`src/rtl/rx_pkg.sv`:
```
`default_nettype none
// ----------------------------------------------------------------------------
// rx_pkg : serial frame constants, receiver state encoding, parity helper
// Rev 1.0
// ----------------------------------------------------------------------------
package rx_pkg;

  localparam int   DATA_BITS = 8;
  localparam logic START_LVL = 1'b0;
  localparam logic STOP_LVL  = 1'b1;
  localparam logic IDLE_LVL  = 1'b1;

  typedef enum logic [2:0] {
    IDLE      = 3'd0,
    START     = 3'd1,
    DATA      = 3'd2,
    PARITY    = 3'd3,
    STOP      = 3'd4,
    WAIT_IDLE = 3'd5
  } rx_state_e;

  function automatic logic parity_even(input logic [DATA_BITS-1:0] b);
    return ^b;
  endfunction

endpackage
`default_nettype wire

```
`src/rtl/bit_sync.sv`:
```
`default_nettype none
// ----------------------------------------------------------------------------
// bit_sync : two-flop synchronizer for one asynchronous input
// Rev 1.0
// ----------------------------------------------------------------------------
module bit_sync #(
  parameter logic RESET_VAL = 1'b1
) (
  input  logic clk,
  input  logic rst_n,
  input  logic d,
  output logic q
);

  logic [1:0] sync_q;
  logic [1:0] sync_d;

  always_comb begin
    sync_d = {sync_q[0], d};
  end

  always_ff @(posedge clk or negedge rst_n) begin
    if (!rst_n) begin
      sync_q <= {2{RESET_VAL}};
    end else begin
      sync_q <= sync_d;
    end
  end

  assign q = sync_q[1];

endmodule
`default_nettype wire

```
`src/rtl/rx_module.sv`:
```
`default_nettype none
// ----------------------------------------------------------------------------
// rx_module : 8E1 serial receiver with bit-centre sampling and error flags
// Rev 1.0
// ----------------------------------------------------------------------------
module rx_module
  import rx_pkg::*;
#(
  parameter int CLKS_PER_BIT = 1
) (
  input  logic                 clk,
  input  logic                 reset,
  input  logic                 enable,
  input  logic                 rx,
  output logic [DATA_BITS-1:0] data_out,
  output logic                 valid,
  output logic                 parity_err,
  output logic                 frame_err,
  output logic                 busy
);

  localparam int HALF  = (CLKS_PER_BIT - 1) / 2;
  localparam int CNT_W = (CLKS_PER_BIT > 1) ? $clog2(CLKS_PER_BIT) : 1;
  localparam int BIT_W = $clog2(DATA_BITS);

  localparam logic [CNT_W-1:0] CNT_RELOAD = CNT_W'(CLKS_PER_BIT - 1);
  // The detect cycle counts toward the half-bit wait, so START waits one less.
  localparam logic [CNT_W-1:0] CNT_START  = CNT_W'((HALF > 0) ? HALF - 1 : 0);
  localparam logic [BIT_W-1:0] BIT_LAST   = BIT_W'(DATA_BITS - 1);

  rx_state_e            state_q, state_d;
  logic [CNT_W-1:0]     cnt_q, cnt_d;
  logic [BIT_W-1:0]     bit_q, bit_d;
  logic [DATA_BITS-1:0] shift_q, shift_d;
  logic                 par_q, par_d;
  logic [DATA_BITS-1:0] data_q, data_d;
  logic                 valid_q, valid_d;
  logic                 perr_q, perr_d;
  logic                 ferr_q, ferr_d;
  logic                 busy_q, busy_d;
  logic                 rxs;
  logic                 sample;

  bit_sync #(.RESET_VAL(IDLE_LVL)) u_rx_sync (
    .clk   (clk),
    .rst_n (reset),
    .d     (rx),
    .q     (rxs)
  );

  assign sample = (cnt_q == '0);

  always_ff @(posedge clk or negedge reset) begin
    if (!reset) begin
      state_q <= IDLE;
      cnt_q   <= '0;
      bit_q   <= '0;
      shift_q <= '0;
      par_q   <= 1'b0;
      data_q  <= '0;
      valid_q <= 1'b0;
      perr_q  <= 1'b0;
      ferr_q  <= 1'b0;
      busy_q  <= 1'b0;
    end else begin
      state_q <= state_d;
      cnt_q   <= cnt_d;
      bit_q   <= bit_d;
      shift_q <= shift_d;
      par_q   <= par_d;
      data_q  <= data_d;
      valid_q <= valid_d;
      perr_q  <= perr_d;
      ferr_q  <= ferr_d;
      busy_q  <= busy_d;
    end
  end

  always_comb begin
    state_d = state_q;
    cnt_d   = cnt_q;
    bit_d   = bit_q;
    shift_d = shift_q;
    par_d   = par_q;
    if (state_q != IDLE && !sample) begin
      cnt_d = cnt_q - 1'b1;
    end
    if (state_q != IDLE && !enable) begin
      state_d = IDLE;
    end else begin
      case (state_q)
        IDLE: begin
          if (enable && rxs == START_LVL) begin
            // With no half-bit wait the detect cycle is already the start sample.
            if (HALF == 0) begin
              state_d = DATA;
              cnt_d   = CNT_RELOAD;
              bit_d   = '0;
            end else begin
              state_d = START;
              cnt_d   = CNT_START;
            end
          end
        end
        START: begin
          if (sample) begin
            if (rxs == START_LVL) begin
              state_d = DATA;
              cnt_d   = CNT_RELOAD;
              bit_d   = '0;
            end else begin
              state_d = IDLE;
            end
          end
        end
        DATA: begin
          if (sample) begin
            shift_d = {rxs, shift_q[DATA_BITS-1:1]};
            cnt_d   = CNT_RELOAD;
            if (bit_q == BIT_LAST) begin
              state_d = PARITY;
            end else begin
              bit_d = bit_q + 1'b1;
            end
          end
        end
        PARITY: begin
          if (sample) begin
            par_d   = rxs;
            cnt_d   = CNT_RELOAD;
            state_d = STOP;
          end
        end
        STOP: begin
          if (sample) begin
            state_d = (rxs == STOP_LVL) ? IDLE : WAIT_IDLE;
          end
        end
        WAIT_IDLE: begin
          if (rxs == IDLE_LVL) begin
            state_d = IDLE;
          end
        end
        default: state_d = IDLE;
      endcase
    end
  end

  always_comb begin
    data_d  = data_q;
    valid_d = 1'b0;
    perr_d  = 1'b0;
    ferr_d  = 1'b0;
    busy_d  = (state_q != IDLE);
    if (state_q == STOP && enable && sample) begin
      if (rxs == STOP_LVL) begin
        valid_d = 1'b1;
        data_d  = shift_q;
        perr_d  = (par_q != parity_even(shift_q));
      end else begin
        ferr_d  = 1'b1;
      end
    end
  end

  assign data_out   = data_q;
  assign valid      = valid_q;
  assign parity_err = perr_q;
  assign frame_err  = ferr_q;
  assign busy       = busy_q;

endmodule
`default_nettype wire

```
`config.mk`:
```
export PLATFORM = ihp-sg13g2
export DESIGN_NAME = rx_module
export DESIGN_NICKNAME = d
export VERILOG_FILES = /design/src/rtl/rx_pkg.sv /design/src/rtl/bit_sync.sv /design/src/rtl/rx_module.sv
export SDC_FILE = /design/constraint.sdc
export NUM_CORES = 1
export LEC_CHECK = 0
export BUFFER_PORTS_ARGS = -buffer_cell sg13g2_buf_4
export CELL_PAD_IN_SITES_DETAIL_PLACEMENT = 1
export CELL_PAD_IN_SITES_GLOBAL_PLACEMENT = 1
export CORE_UTILIZATION = 40
export DETAILED_ROUTE_END_ITERATION = 10
export PLACE_DENSITY_LB_ADDON = 0.1
export SLEW_MARGIN = 20
export SYNTH_ARGS = -nofsm -noshare
export SYNTH_HDL_FRONTEND = slang
export SYNTH_SLANG_ARGS = --single-unit
```
`constraint.sdc`:
```
create_clock -name clk -period 1.28 [get_ports clk]
set_input_delay 0.384 -clock clk [delete_from_list [all_inputs] [get_ports clk]]
set_output_delay 0.384 -clock clk [all_outputs]
set_load 0.005 [all_outputs]
```
==> metrics.txt, run 1 <==
# TYPE chip_impl_metric gauge
chip_impl_metric{name="io_buffer_count",unit=""} 15
chip_impl_metric{name="post_cts.resized_instances",unit=""} 0
chip_impl_metric{name="crit_required",unit="ns"} 1.38
chip_impl_metric{name="finalHoldViolCount",unit=""} 0
chip_impl_info{name="startpoint",value="state_q[1]$_DFFE_PN0P_"} 1
chip_impl_metric{name="die_width",unit="um"} 112.2
chip_impl_metric{name="final.setup_skew",unit="ns"} 0.002857
chip_impl_metric{name="final.setup.tns",unit="ns"} 0
chip_impl_info{name="commonest_non_fill_non_tap_cells_in_the_layout",value="sg13g2_dfrbpq_1 (30), sg13g2_buf_4 (24), sg13g2_mux2_1 (16), sg13g2_inv_1 (12), sg13g2_nor2_1 (11)"} 1
chip_impl_metric{name="smallest_setup_slack_after_layout",unit="ns"} 0.2758
chip_impl_metric{name="dr_total_vias",unit=""} 860
chip_impl_metric{name="wirelength",unit="mm"} 3.600
chip_impl_metric{name="synth_cell_types",unit=""} 24
chip_impl_metric{name="drv_fanout",unit=""} 0
chip_impl_metric{name="viasPerCell",unit=""} 5.931
chip_impl_metric{name="final_util",unit=""} 0.4822
chip_impl_metric{name="avg_synthesized_cell_area",unit="sq um"} 21.48
chip_impl_metric{name="reg2regPathDepth",unit=""} 5
chip_impl_metric{name="arrival",unit="ns"} 1.10
chip_impl_metric{name="rel_slew_slack",unit=""} 0.9187
chip_impl_metric{name="route.layer.metal2.wl",unit="mm"} 1.851
chip_impl_metric{name="cts-hold-fix-buffers",unit=""} 0
chip_impl_metric{name="floorplan.rows",unit=""} 20
chip_impl_metric{name="antenna_violating_nets_post_route",unit=""} 0
chip_impl_metric{name="p_leak",unit="nW"} 189.6
chip_impl_metric{name="irDropWorstVdd",unit="uV"} 4782
chip_impl_metric{name="cts_buffers",unit=""} 9
chip_impl_metric{name="first_pass_grt_wire_length",unit="mm"} 6.062
chip_impl_metric{name="maximum_capacitance_violations",unit=""} 0
chip_impl_metric{name="post-layout-total-power",unit="W"} 0.002498
chip_impl_metric{name="synth.cell_area",unit="sq um"} 2384
chip_impl_info{name="min_path_type",value="register to register"} 1
chip_impl_metric{name="initial_antenna_violation_count",unit=""} 0
chip_impl_metric{name="power_density",unit="nW/um^2"} 892.2
chip_impl_info{name="cts_root_buf",value="sg13g2_buf_4"} 1
chip_impl_metric{name="layout.nets",unit=""} 149
chip_impl_metric{name="multiInputGateArea",unit="sq um"} 845.5
chip_impl_metric{name="ys_seq_elements",unit=""} 30
chip_impl_metric{name="h-tree-depth",unit=""} 3
chip_impl_metric{name="drive_gt1_frac",unit=""} 0.2207
chip_impl_metric{name="vias_in_the_first_global_route",unit=""} 998
chip_impl_metric{name="deepest_clock_path_buffer_count",unit=""} 2
chip_impl_info{name="reg2reg_from",value="state_q[1]$_DFFE_PN0P_"} 1
chip_impl_info{name="timing.critical_path.cells",value="nor2_1 > nand4_1 > buf_2 > nor2_1 > mux2_1"} 1
chip_impl_metric{name="globalRoute.totalOverflow",unit=""} 0
chip_impl_metric{name="drt_iter0_drc",unit=""} 28
chip_impl_metric{name="postCtsSetupBuffers",unit=""} 0
chip_impl_metric{name="place.detailed.hpwl",unit="mm"} 2.753
chip_impl_metric{name="worstMarginPinSlew",unit="ns"} 0.2038
chip_impl_metric{name="clkSinkCount",unit=""} 30
chip_impl_metric{name="num-fill-cells",unit=""} 386
chip_impl_info{name="run_status",value="finished clean"} 1
chip_impl_info{name="clock_tree_from_tritoncts",value="done"} 1
chip_impl_metric{name="final_min_period_over_clock_period",unit=""} 0.7846
chip_impl_metric{name="wl_per_cell",unit="um"} 24.83
chip_impl_metric{name="die_area",unit="sq um"} 12590
chip_impl_metric{name="syn2layout_area_growth",unit="%"} 17.43
chip_impl_metric{name="period_needed",unit="ns"} 1.004
chip_impl_metric{name="area.sequential",unit="sq um"} 1470
chip_impl_metric{name="first_pass_iters",unit=""} 3
chip_impl_metric{name="fmax",unit="MHz"} 995.8
chip_impl_metric{name="clk_latency",unit="ns"} 0.22
chip_impl_metric{name="timing_max_transition_violations_final",unit=""} 0
chip_impl_metric{name="chipHeight",unit="um"} 112.2
chip_impl_metric{name="syn_nets",unit=""} 115
chip_impl_metric{name="place.gp.congestion",unit=""} 0.4553
chip_impl_metric{name="hold-path-cell-count",unit=""} 0
chip_impl_info{name="timing.hold.worst.start",value="u_rx_sync.sync_q[0]$_DFF_PN1_"} 1
chip_impl_metric{name="global_route.usage.total",unit=""} 0.04672
chip_impl_metric{name="postSynthCellCount",unit=""} 111
chip_impl_metric{name="floorplan.tapcells",unit=""} 0
chip_impl_metric{name="detailroute.wirelength.metal3",unit="mm"} 1.734
chip_impl_info{name="rsz_0062_raised_after_global_routing",value="false"} 1
chip_impl_info{name="top_signal_layer_used",value="Metal4"} 1
chip_impl_metric{name="synth_seq_area_share",unit=""} 0.6165
chip_impl_metric{name="remaining_drc_errors",unit=""} 0
chip_impl_metric{name="dr_wl_metal4",unit="um"} 14
chip_impl_info{name="most_frequent_standard_cell_in_the_layout_excluding_fill_and_tap_cells",value="sg13g2_dfrbpq_1"} 1
chip_impl_metric{name="synth-warning-count",unit=""} 1
chip_impl_info{name="setup.worst_path.end_class",value="register"} 1
chip_impl_metric{name="finalSetupViolCount",unit=""} 0
chip_impl_metric{name="maximum_number_of_pins_on_one_net_before_global_route_repair",unit=""} 9
chip_impl_metric{name="cpPeakStageDelay",unit="ns"} 0.24
chip_impl_metric{name="regToRegSetupSlack",unit="ns"} 0.28
chip_impl_metric{name="clkTransAtPathRegs",unit="ns"} 0.04
chip_impl_metric{name="effective_utilization_at_floorplan",unit=""} 0.4106
chip_impl_info{name="crit-reg2reg-capture",value="parity_err$_DFF_PN0_"} 1
chip_impl_metric{name="timing.critical_path.fanout_max",unit=""} 8
chip_impl_info{name="timing.critical_path.from_type",value="register"} 1
chip_impl_info{name="holdPathEnd",value="u_rx_sync.sync_q[1]$_DFF_PN1_"} 1
chip_impl_info{name="critical_path.slowest_cell",value="sg13g2_dfrbpq_1"} 1
chip_impl_metric{name="antennaDiodeCount",unit=""} 0
chip_impl_metric{name="ios",unit=""} 16
chip_impl_metric{name="dpl_worst_slack",unit="ns"} 0.09665
chip_impl_metric{name="floorplan.core_area",unit="sq um"} 5806
chip_impl_info{name="critical_path_class",value="register to register"} 1
chip_impl_info{name="crit_top_cell",value="sg13g2_nor2_1"} 1
==> through the flow <==
step | instance area [sq um] | instances | hold slack, ns
2_1_floorplan | 2384 | 111 | 0.1836
3_5_place_dp | 2658 | 134 | 0.1938
6_report | 2800 | 145 | 0.1981
3_3_place_gp | 2658 | 134 | 0.1879
4_1_cts | 2800 | 145 | 0.2021
5_1_grt | 2800 | 145 | 0.2042
==> registers in the layout, summed over array words and instances (netlist names) <==
| signal | count |
|---|---|
| data_out | 8 |
| shift_q | 8 |
| bit_q | 3 |
| state_q | 3 |
| u_rx_sync.sync_q | 2 |
| busy | 1 |
| cnt_q | 1 |
| frame_err | 1 |
| par_q | 1 |
| parity_err | 1 |
| valid | 1 |
==> metal layers <==
| metal | up-vias | GRT usage |
|---|---|---|
| Metal2 | 387 | 0.1141 |
| Metal4 | 0 | 0 |
| Metal5 | - | 0 |
| Metal3 | 2 | 0.07717 |
| Metal1 | 471 | - |
==> final cells by class <==
class,count,area share
sequential,30,0.5249
clock buffer,9,0.04666
multi-input combinational,70,0.3020
timing repair buffer,24,0.1030
inverter,10,0.01944
clock inverter,2,0.003889
==> cells by family after synthesis <==
kind of cell	share of synthesized area
buffers and inverters	0.02892
AO/OA/AOI/OAI	0.05551
flip-flops	0.6165
XOR/XNOR	0.04262
AND/OR/NAND/NOR	0.1347
multiplexers	0.1218
==> cell usage after synthesis, drive strengths merged <==
master,n,area [sq um]
dfrbpq,30,1470
mux2,16,290.3
nor2,11,79.83
inv,10,54.43
xnor2,7,101.6
nand2,6,43.55
a21oi,5,45.36
a22oi,3,32.55
nand2b,3,32.66
nor2b,3,27.22
o21ai,3,27.22
nor3,2,25.40
or2,2,18.14
or3,2,29.03
a21o,1,12.70
a221oi,1,14.52
and4,1,14.52
buf,1,14.52
nand3b,1,12.70
nand4,1,10.89
nor4,1,10.89
or4,1,16.33
==> worst max-delay path by stage <==
stage | end | cells after the start
6_report | parity_err$_DFF_PN0_ | 5
5_1_grt | parity_err$_DFF_PN0_ | 5
4_1_cts | parity_err$_DFF_PN0_ | 5
3_5_place_dp | parity_err$_DFF_PN0_ | 6
3_3_place_gp | parity_err$_DFF_PN0_ | 6
2_1_floorplan | shift_q[6]$_DFFE_PN0P_ | 3
==> critical path, delay by kind of cell (launching register included) <==
family	cells	cell delay, ns
buffers and inverters	1	0.17
muxes	1	0.10
and+or+nand+nor	3	0.38
DFF	1	0.24
==> power by group <==
| part | total (W) | switching (W) | internal, W |
|---|---|---|---|
| sequential | 0.00162 | 0.000111 | 0.00151 |
| clock | 0.000484 | 0.000222 | 0.000261 |
| combinational | 0.000398 | 0.000140 | 0.000258 |
Power figures use the tool's default switching activity.
==> run 2, diff against run 1 <==
clock period = 0.91 ns   (was 1.28 ns; I/O delays follow)
==> run 2 against run 1 <==
  * Register-to-register slack lost 0.26 ns
  * Worst hold slack lost 0.023 ns
  * Flip-flop and latch count is the same
  * First-iteration DRC count grew 61%
  * Clock skew grew 0.0019 ns
  * Wire length grew 7.6%
  * Global-route usage grew 0.11 points
  * Via count grew 6.3%
  * Sequential power grew 39%
  * Non-clock buffer count grew 15
==> metrics.txt, run 2 (synthesized netlist as in run 1, its figures left out) <==
# TYPE chip_impl_metric gauge
chip_impl_metric{name="chipHeight",unit="um"} 112.2
chip_impl_metric{name="ios",unit=""} 16
chip_impl_metric{name="first_pass_grt_wire_length",unit="mm"} 6.328
chip_impl_info{name="rsz_0062_raised_after_global_routing",value="true"} 1
chip_impl_info{name="cts_root_buf",value="sg13g2_buf_4"} 1
chip_impl_metric{name="dr_total_vias",unit=""} 914
chip_impl_metric{name="antenna_violating_nets_post_route",unit=""} 0
chip_impl_metric{name="layout.nets",unit=""} 164
chip_impl_metric{name="timing.critical_path.fanout_max",unit=""} 7
chip_impl_metric{name="drt_iter0_drc",unit=""} 45
chip_impl_metric{name="route.layer.metal2.wl",unit="mm"} 2.008
chip_impl_metric{name="dr_wl_metal4",unit="um"} 0
chip_impl_info{name="run_status",value="finished clean"} 1
chip_impl_metric{name="cts_buffers",unit=""} 9
chip_impl_metric{name="power_density",unit="nW/um^2"} 1219
chip_impl_metric{name="maximum_number_of_pins_on_one_net_before_global_route_repair",unit=""} 9
chip_impl_metric{name="rel_slew_slack",unit=""} 0.9286
chip_impl_metric{name="clkSinkCount",unit=""} 30
chip_impl_metric{name="final_min_period_over_clock_period",unit=""} 0.9872
chip_impl_metric{name="wl_per_cell",unit="um"} 23.48
chip_impl_metric{name="worstMarginPinSlew",unit="ns"} 0.1791
chip_impl_metric{name="drv_fanout",unit=""} 0
chip_impl_metric{name="maximum_capacitance_violations",unit=""} 0
chip_impl_metric{name="floorplan.rows",unit=""} 20
chip_impl_metric{name="place.gp.congestion",unit=""} 0.4675
chip_impl_metric{name="detailroute.wirelength.metal3",unit="mm"} 1.866
chip_impl_metric{name="remaining_drc_errors",unit=""} 0
chip_impl_info{name="timing.hold.worst.start",value="rx"} 1
chip_impl_metric{name="vias_in_the_first_global_route",unit=""} 1037
chip_impl_info{name="critical_path_class",value="register to register"} 1
chip_impl_metric{name="globalRoute.totalOverflow",unit=""} 0
chip_impl_metric{name="finalHoldViolCount",unit=""} 0
chip_impl_info{name="commonest_non_fill_non_tap_cells_in_the_layout",value="sg13g2_buf_4 (26), sg13g2_dfrbpq_1 (25), sg13g2_buf_1 (20), sg13g2_mux2_1 (16), sg13g2_inv_1 (12)"} 1
chip_impl_info{name="reg2reg_from",value="state_q[0]$_DFFE_PN0P_"} 1
chip_impl_metric{name="clkTransAtPathRegs",unit="ns"} 0.04
chip_impl_metric{name="syn2layout_area_growth",unit="%"} 26.48
chip_impl_metric{name="fmax",unit="MHz"} 1113
chip_impl_info{name="setup.worst_path.end_class",value="register"} 1
chip_impl_metric{name="period_needed",unit="ns"} 0.8983
chip_impl_info{name="top_signal_layer_used",value="Metal3"} 1
chip_impl_metric{name="h-tree-depth",unit=""} 3
chip_impl_metric{name="die_area",unit="sq um"} 12590
chip_impl_metric{name="clk_latency",unit="ns"} 0.21
chip_impl_info{name="startpoint",value="state_q[0]$_DFFE_PN0P_"} 1
chip_impl_metric{name="antennaDiodeCount",unit=""} 0
chip_impl_metric{name="effective_utilization_at_floorplan",unit=""} 0.4106
chip_impl_metric{name="final.setup_skew",unit="ns"} 0.004780
chip_impl_info{name="timing.critical_path.from_type",value="register"} 1
chip_impl_metric{name="numPlacedInstances",unit=""} 144
chip_impl_metric{name="initial_antenna_violation_count",unit=""} 0
chip_impl_metric{name="wirelength",unit="mm"} 3.875
chip_impl_info{name="most_frequent_standard_cell_in_the_layout_excluding_fill_and_tap_cells",value="sg13g2_buf_4"} 1
chip_impl_metric{name="cts-hold-fix-buffers",unit=""} 0
chip_impl_metric{name="finalHoldWorstSlack",unit="ns"} 0.1747
chip_impl_metric{name="p_leak",unit="nW"} 176.5
chip_impl_metric{name="crit_required",unit="ns"} 0.99
chip_impl_metric{name="arrival",unit="ns"} 0.98
chip_impl_metric{name="floorplan.core_area",unit="sq um"} 5806
chip_impl_metric{name="timing_max_transition_violations_final",unit=""} 0
chip_impl_metric{name="drive_gt1_frac",unit=""} 0.2970
chip_impl_metric{name="die_width",unit="um"} 112.2
chip_impl_metric{name="global_route.usage.total",unit=""} 0.04781
chip_impl_metric{name="floorplan.tapcells",unit=""} 0
chip_impl_metric{name="instances_no_fill",unit=""} 165
chip_impl_metric{name="deepest_clock_path_buffer_count",unit=""} 2
chip_impl_info{name="min_path_type",value="primary input to register"} 1
chip_impl_metric{name="viasPerCell",unit=""} 5.539
chip_impl_metric{name="first_pass_iters",unit=""} 4
chip_impl_metric{name="io_buffer_count",unit=""} 15
chip_impl_metric{name="place.detailed.hpwl",unit="mm"} 2.867
chip_impl_info{name="clock_tree_from_tritoncts",value="done"} 1
chip_impl_metric{name="finalSetupViolCount",unit=""} 0
chip_impl_metric{name="irDropWorstVdd",unit="uV"} 16550
==> run 2: cell count changes in the layout (fill, tap and decap cells not counted), sizes merged <==
cell / previous run / this run
buf: 33 / 53
==> run 2: where the power goes <==
part,switching (W),total (W),internal (W)
Combinational,0.000251,0.000671,0.000420
Clock,0.000327,0.000756,0.000429
Sequential,0.000130,0.00225,0.00212
Total,0.000708,0.00368,0.00297
==> run 2: final timing paths <==
kind | end | slack (ns) | cells past startpoint
setup / recovery | bit_q[0]$_DFFE_PN0P_ | 0.01 | 4
hold / removal | u_rx_sync.sync_q[0]$_DFF_PN1_ | 0.17 | 2
setup reg to reg | bit_q[0]$_DFFE_PN0P_ | 0.01 | 4
hold reg to reg | u_rx_sync.sync_q[1]$_DFF_PN1_ | 0.20 | 0
max in group asynchronous | state_q[1]$_DFFE_PN0P_ | 0.46 | 2
min in group asynchronous | data_out[6]$_DFFE_PN0P_ | 0.25 | 1
==> run 2: timing repair <==
| item | 4_1_cts | 5_1_grt |
|---|---|---|
| setup buffers | 2 | 3 |
| endpoints found under the setup margin | 8 | 21 |
| gates resized for setup | 0 | 11 |
| pin swaps | 0 | 3 |
==> run 2: critical path, stage by stage (launching register included) <==
cell	delay [ns]
sg13g2_dfrbpq_2	0.22
sg13g2_nand2b_2	0.14
sg13g2_nand2b_2	0.13
sg13g2_or4_2	0.23
sg13g2_o21ai_1	0.04
==> run 2: cell type report <==
cell class / instances / area [sq um]
clock inverter: 2 / 10.89
timing repair buffer: 39 / 433.6
multi-input combinational: 70 / 870.9
inverter: 10 / 54.43
fill: 388 / 2791
clock buffer: 14 / 166.9
sequential: 30 / 1479
==> run 2: layer usage <==
layer,track usage,vias up
Metal5,0,-
Metal4,0,0
Metal3,0.07891,0
Metal2,0.1168,406
Metal1,-,508
==> run 2: per-stage QoR <==
stage | worst slack [ns] | instance area [sq um] | utilization | total power, W | TNS [ns]
floorplan | -0.02307 | 2386 | - | 0.002681 | -0.1614
global route | -0.01760 | 3016 | 0.5194 | 0.003856 | -0.05831
CTS | -0.003142 | 2959 | 0.5097 | 0.003674 | -0.003142
detailed placement | -0.1149 | 2767 | 0.4766 | 0.002907 | -1.648
global placement | -0.1086 | 2767 | 0.4766 | 0.002893 | -1.568
finish | 0.01165 | 3016 | 0.5194 | 0.003677 | 0
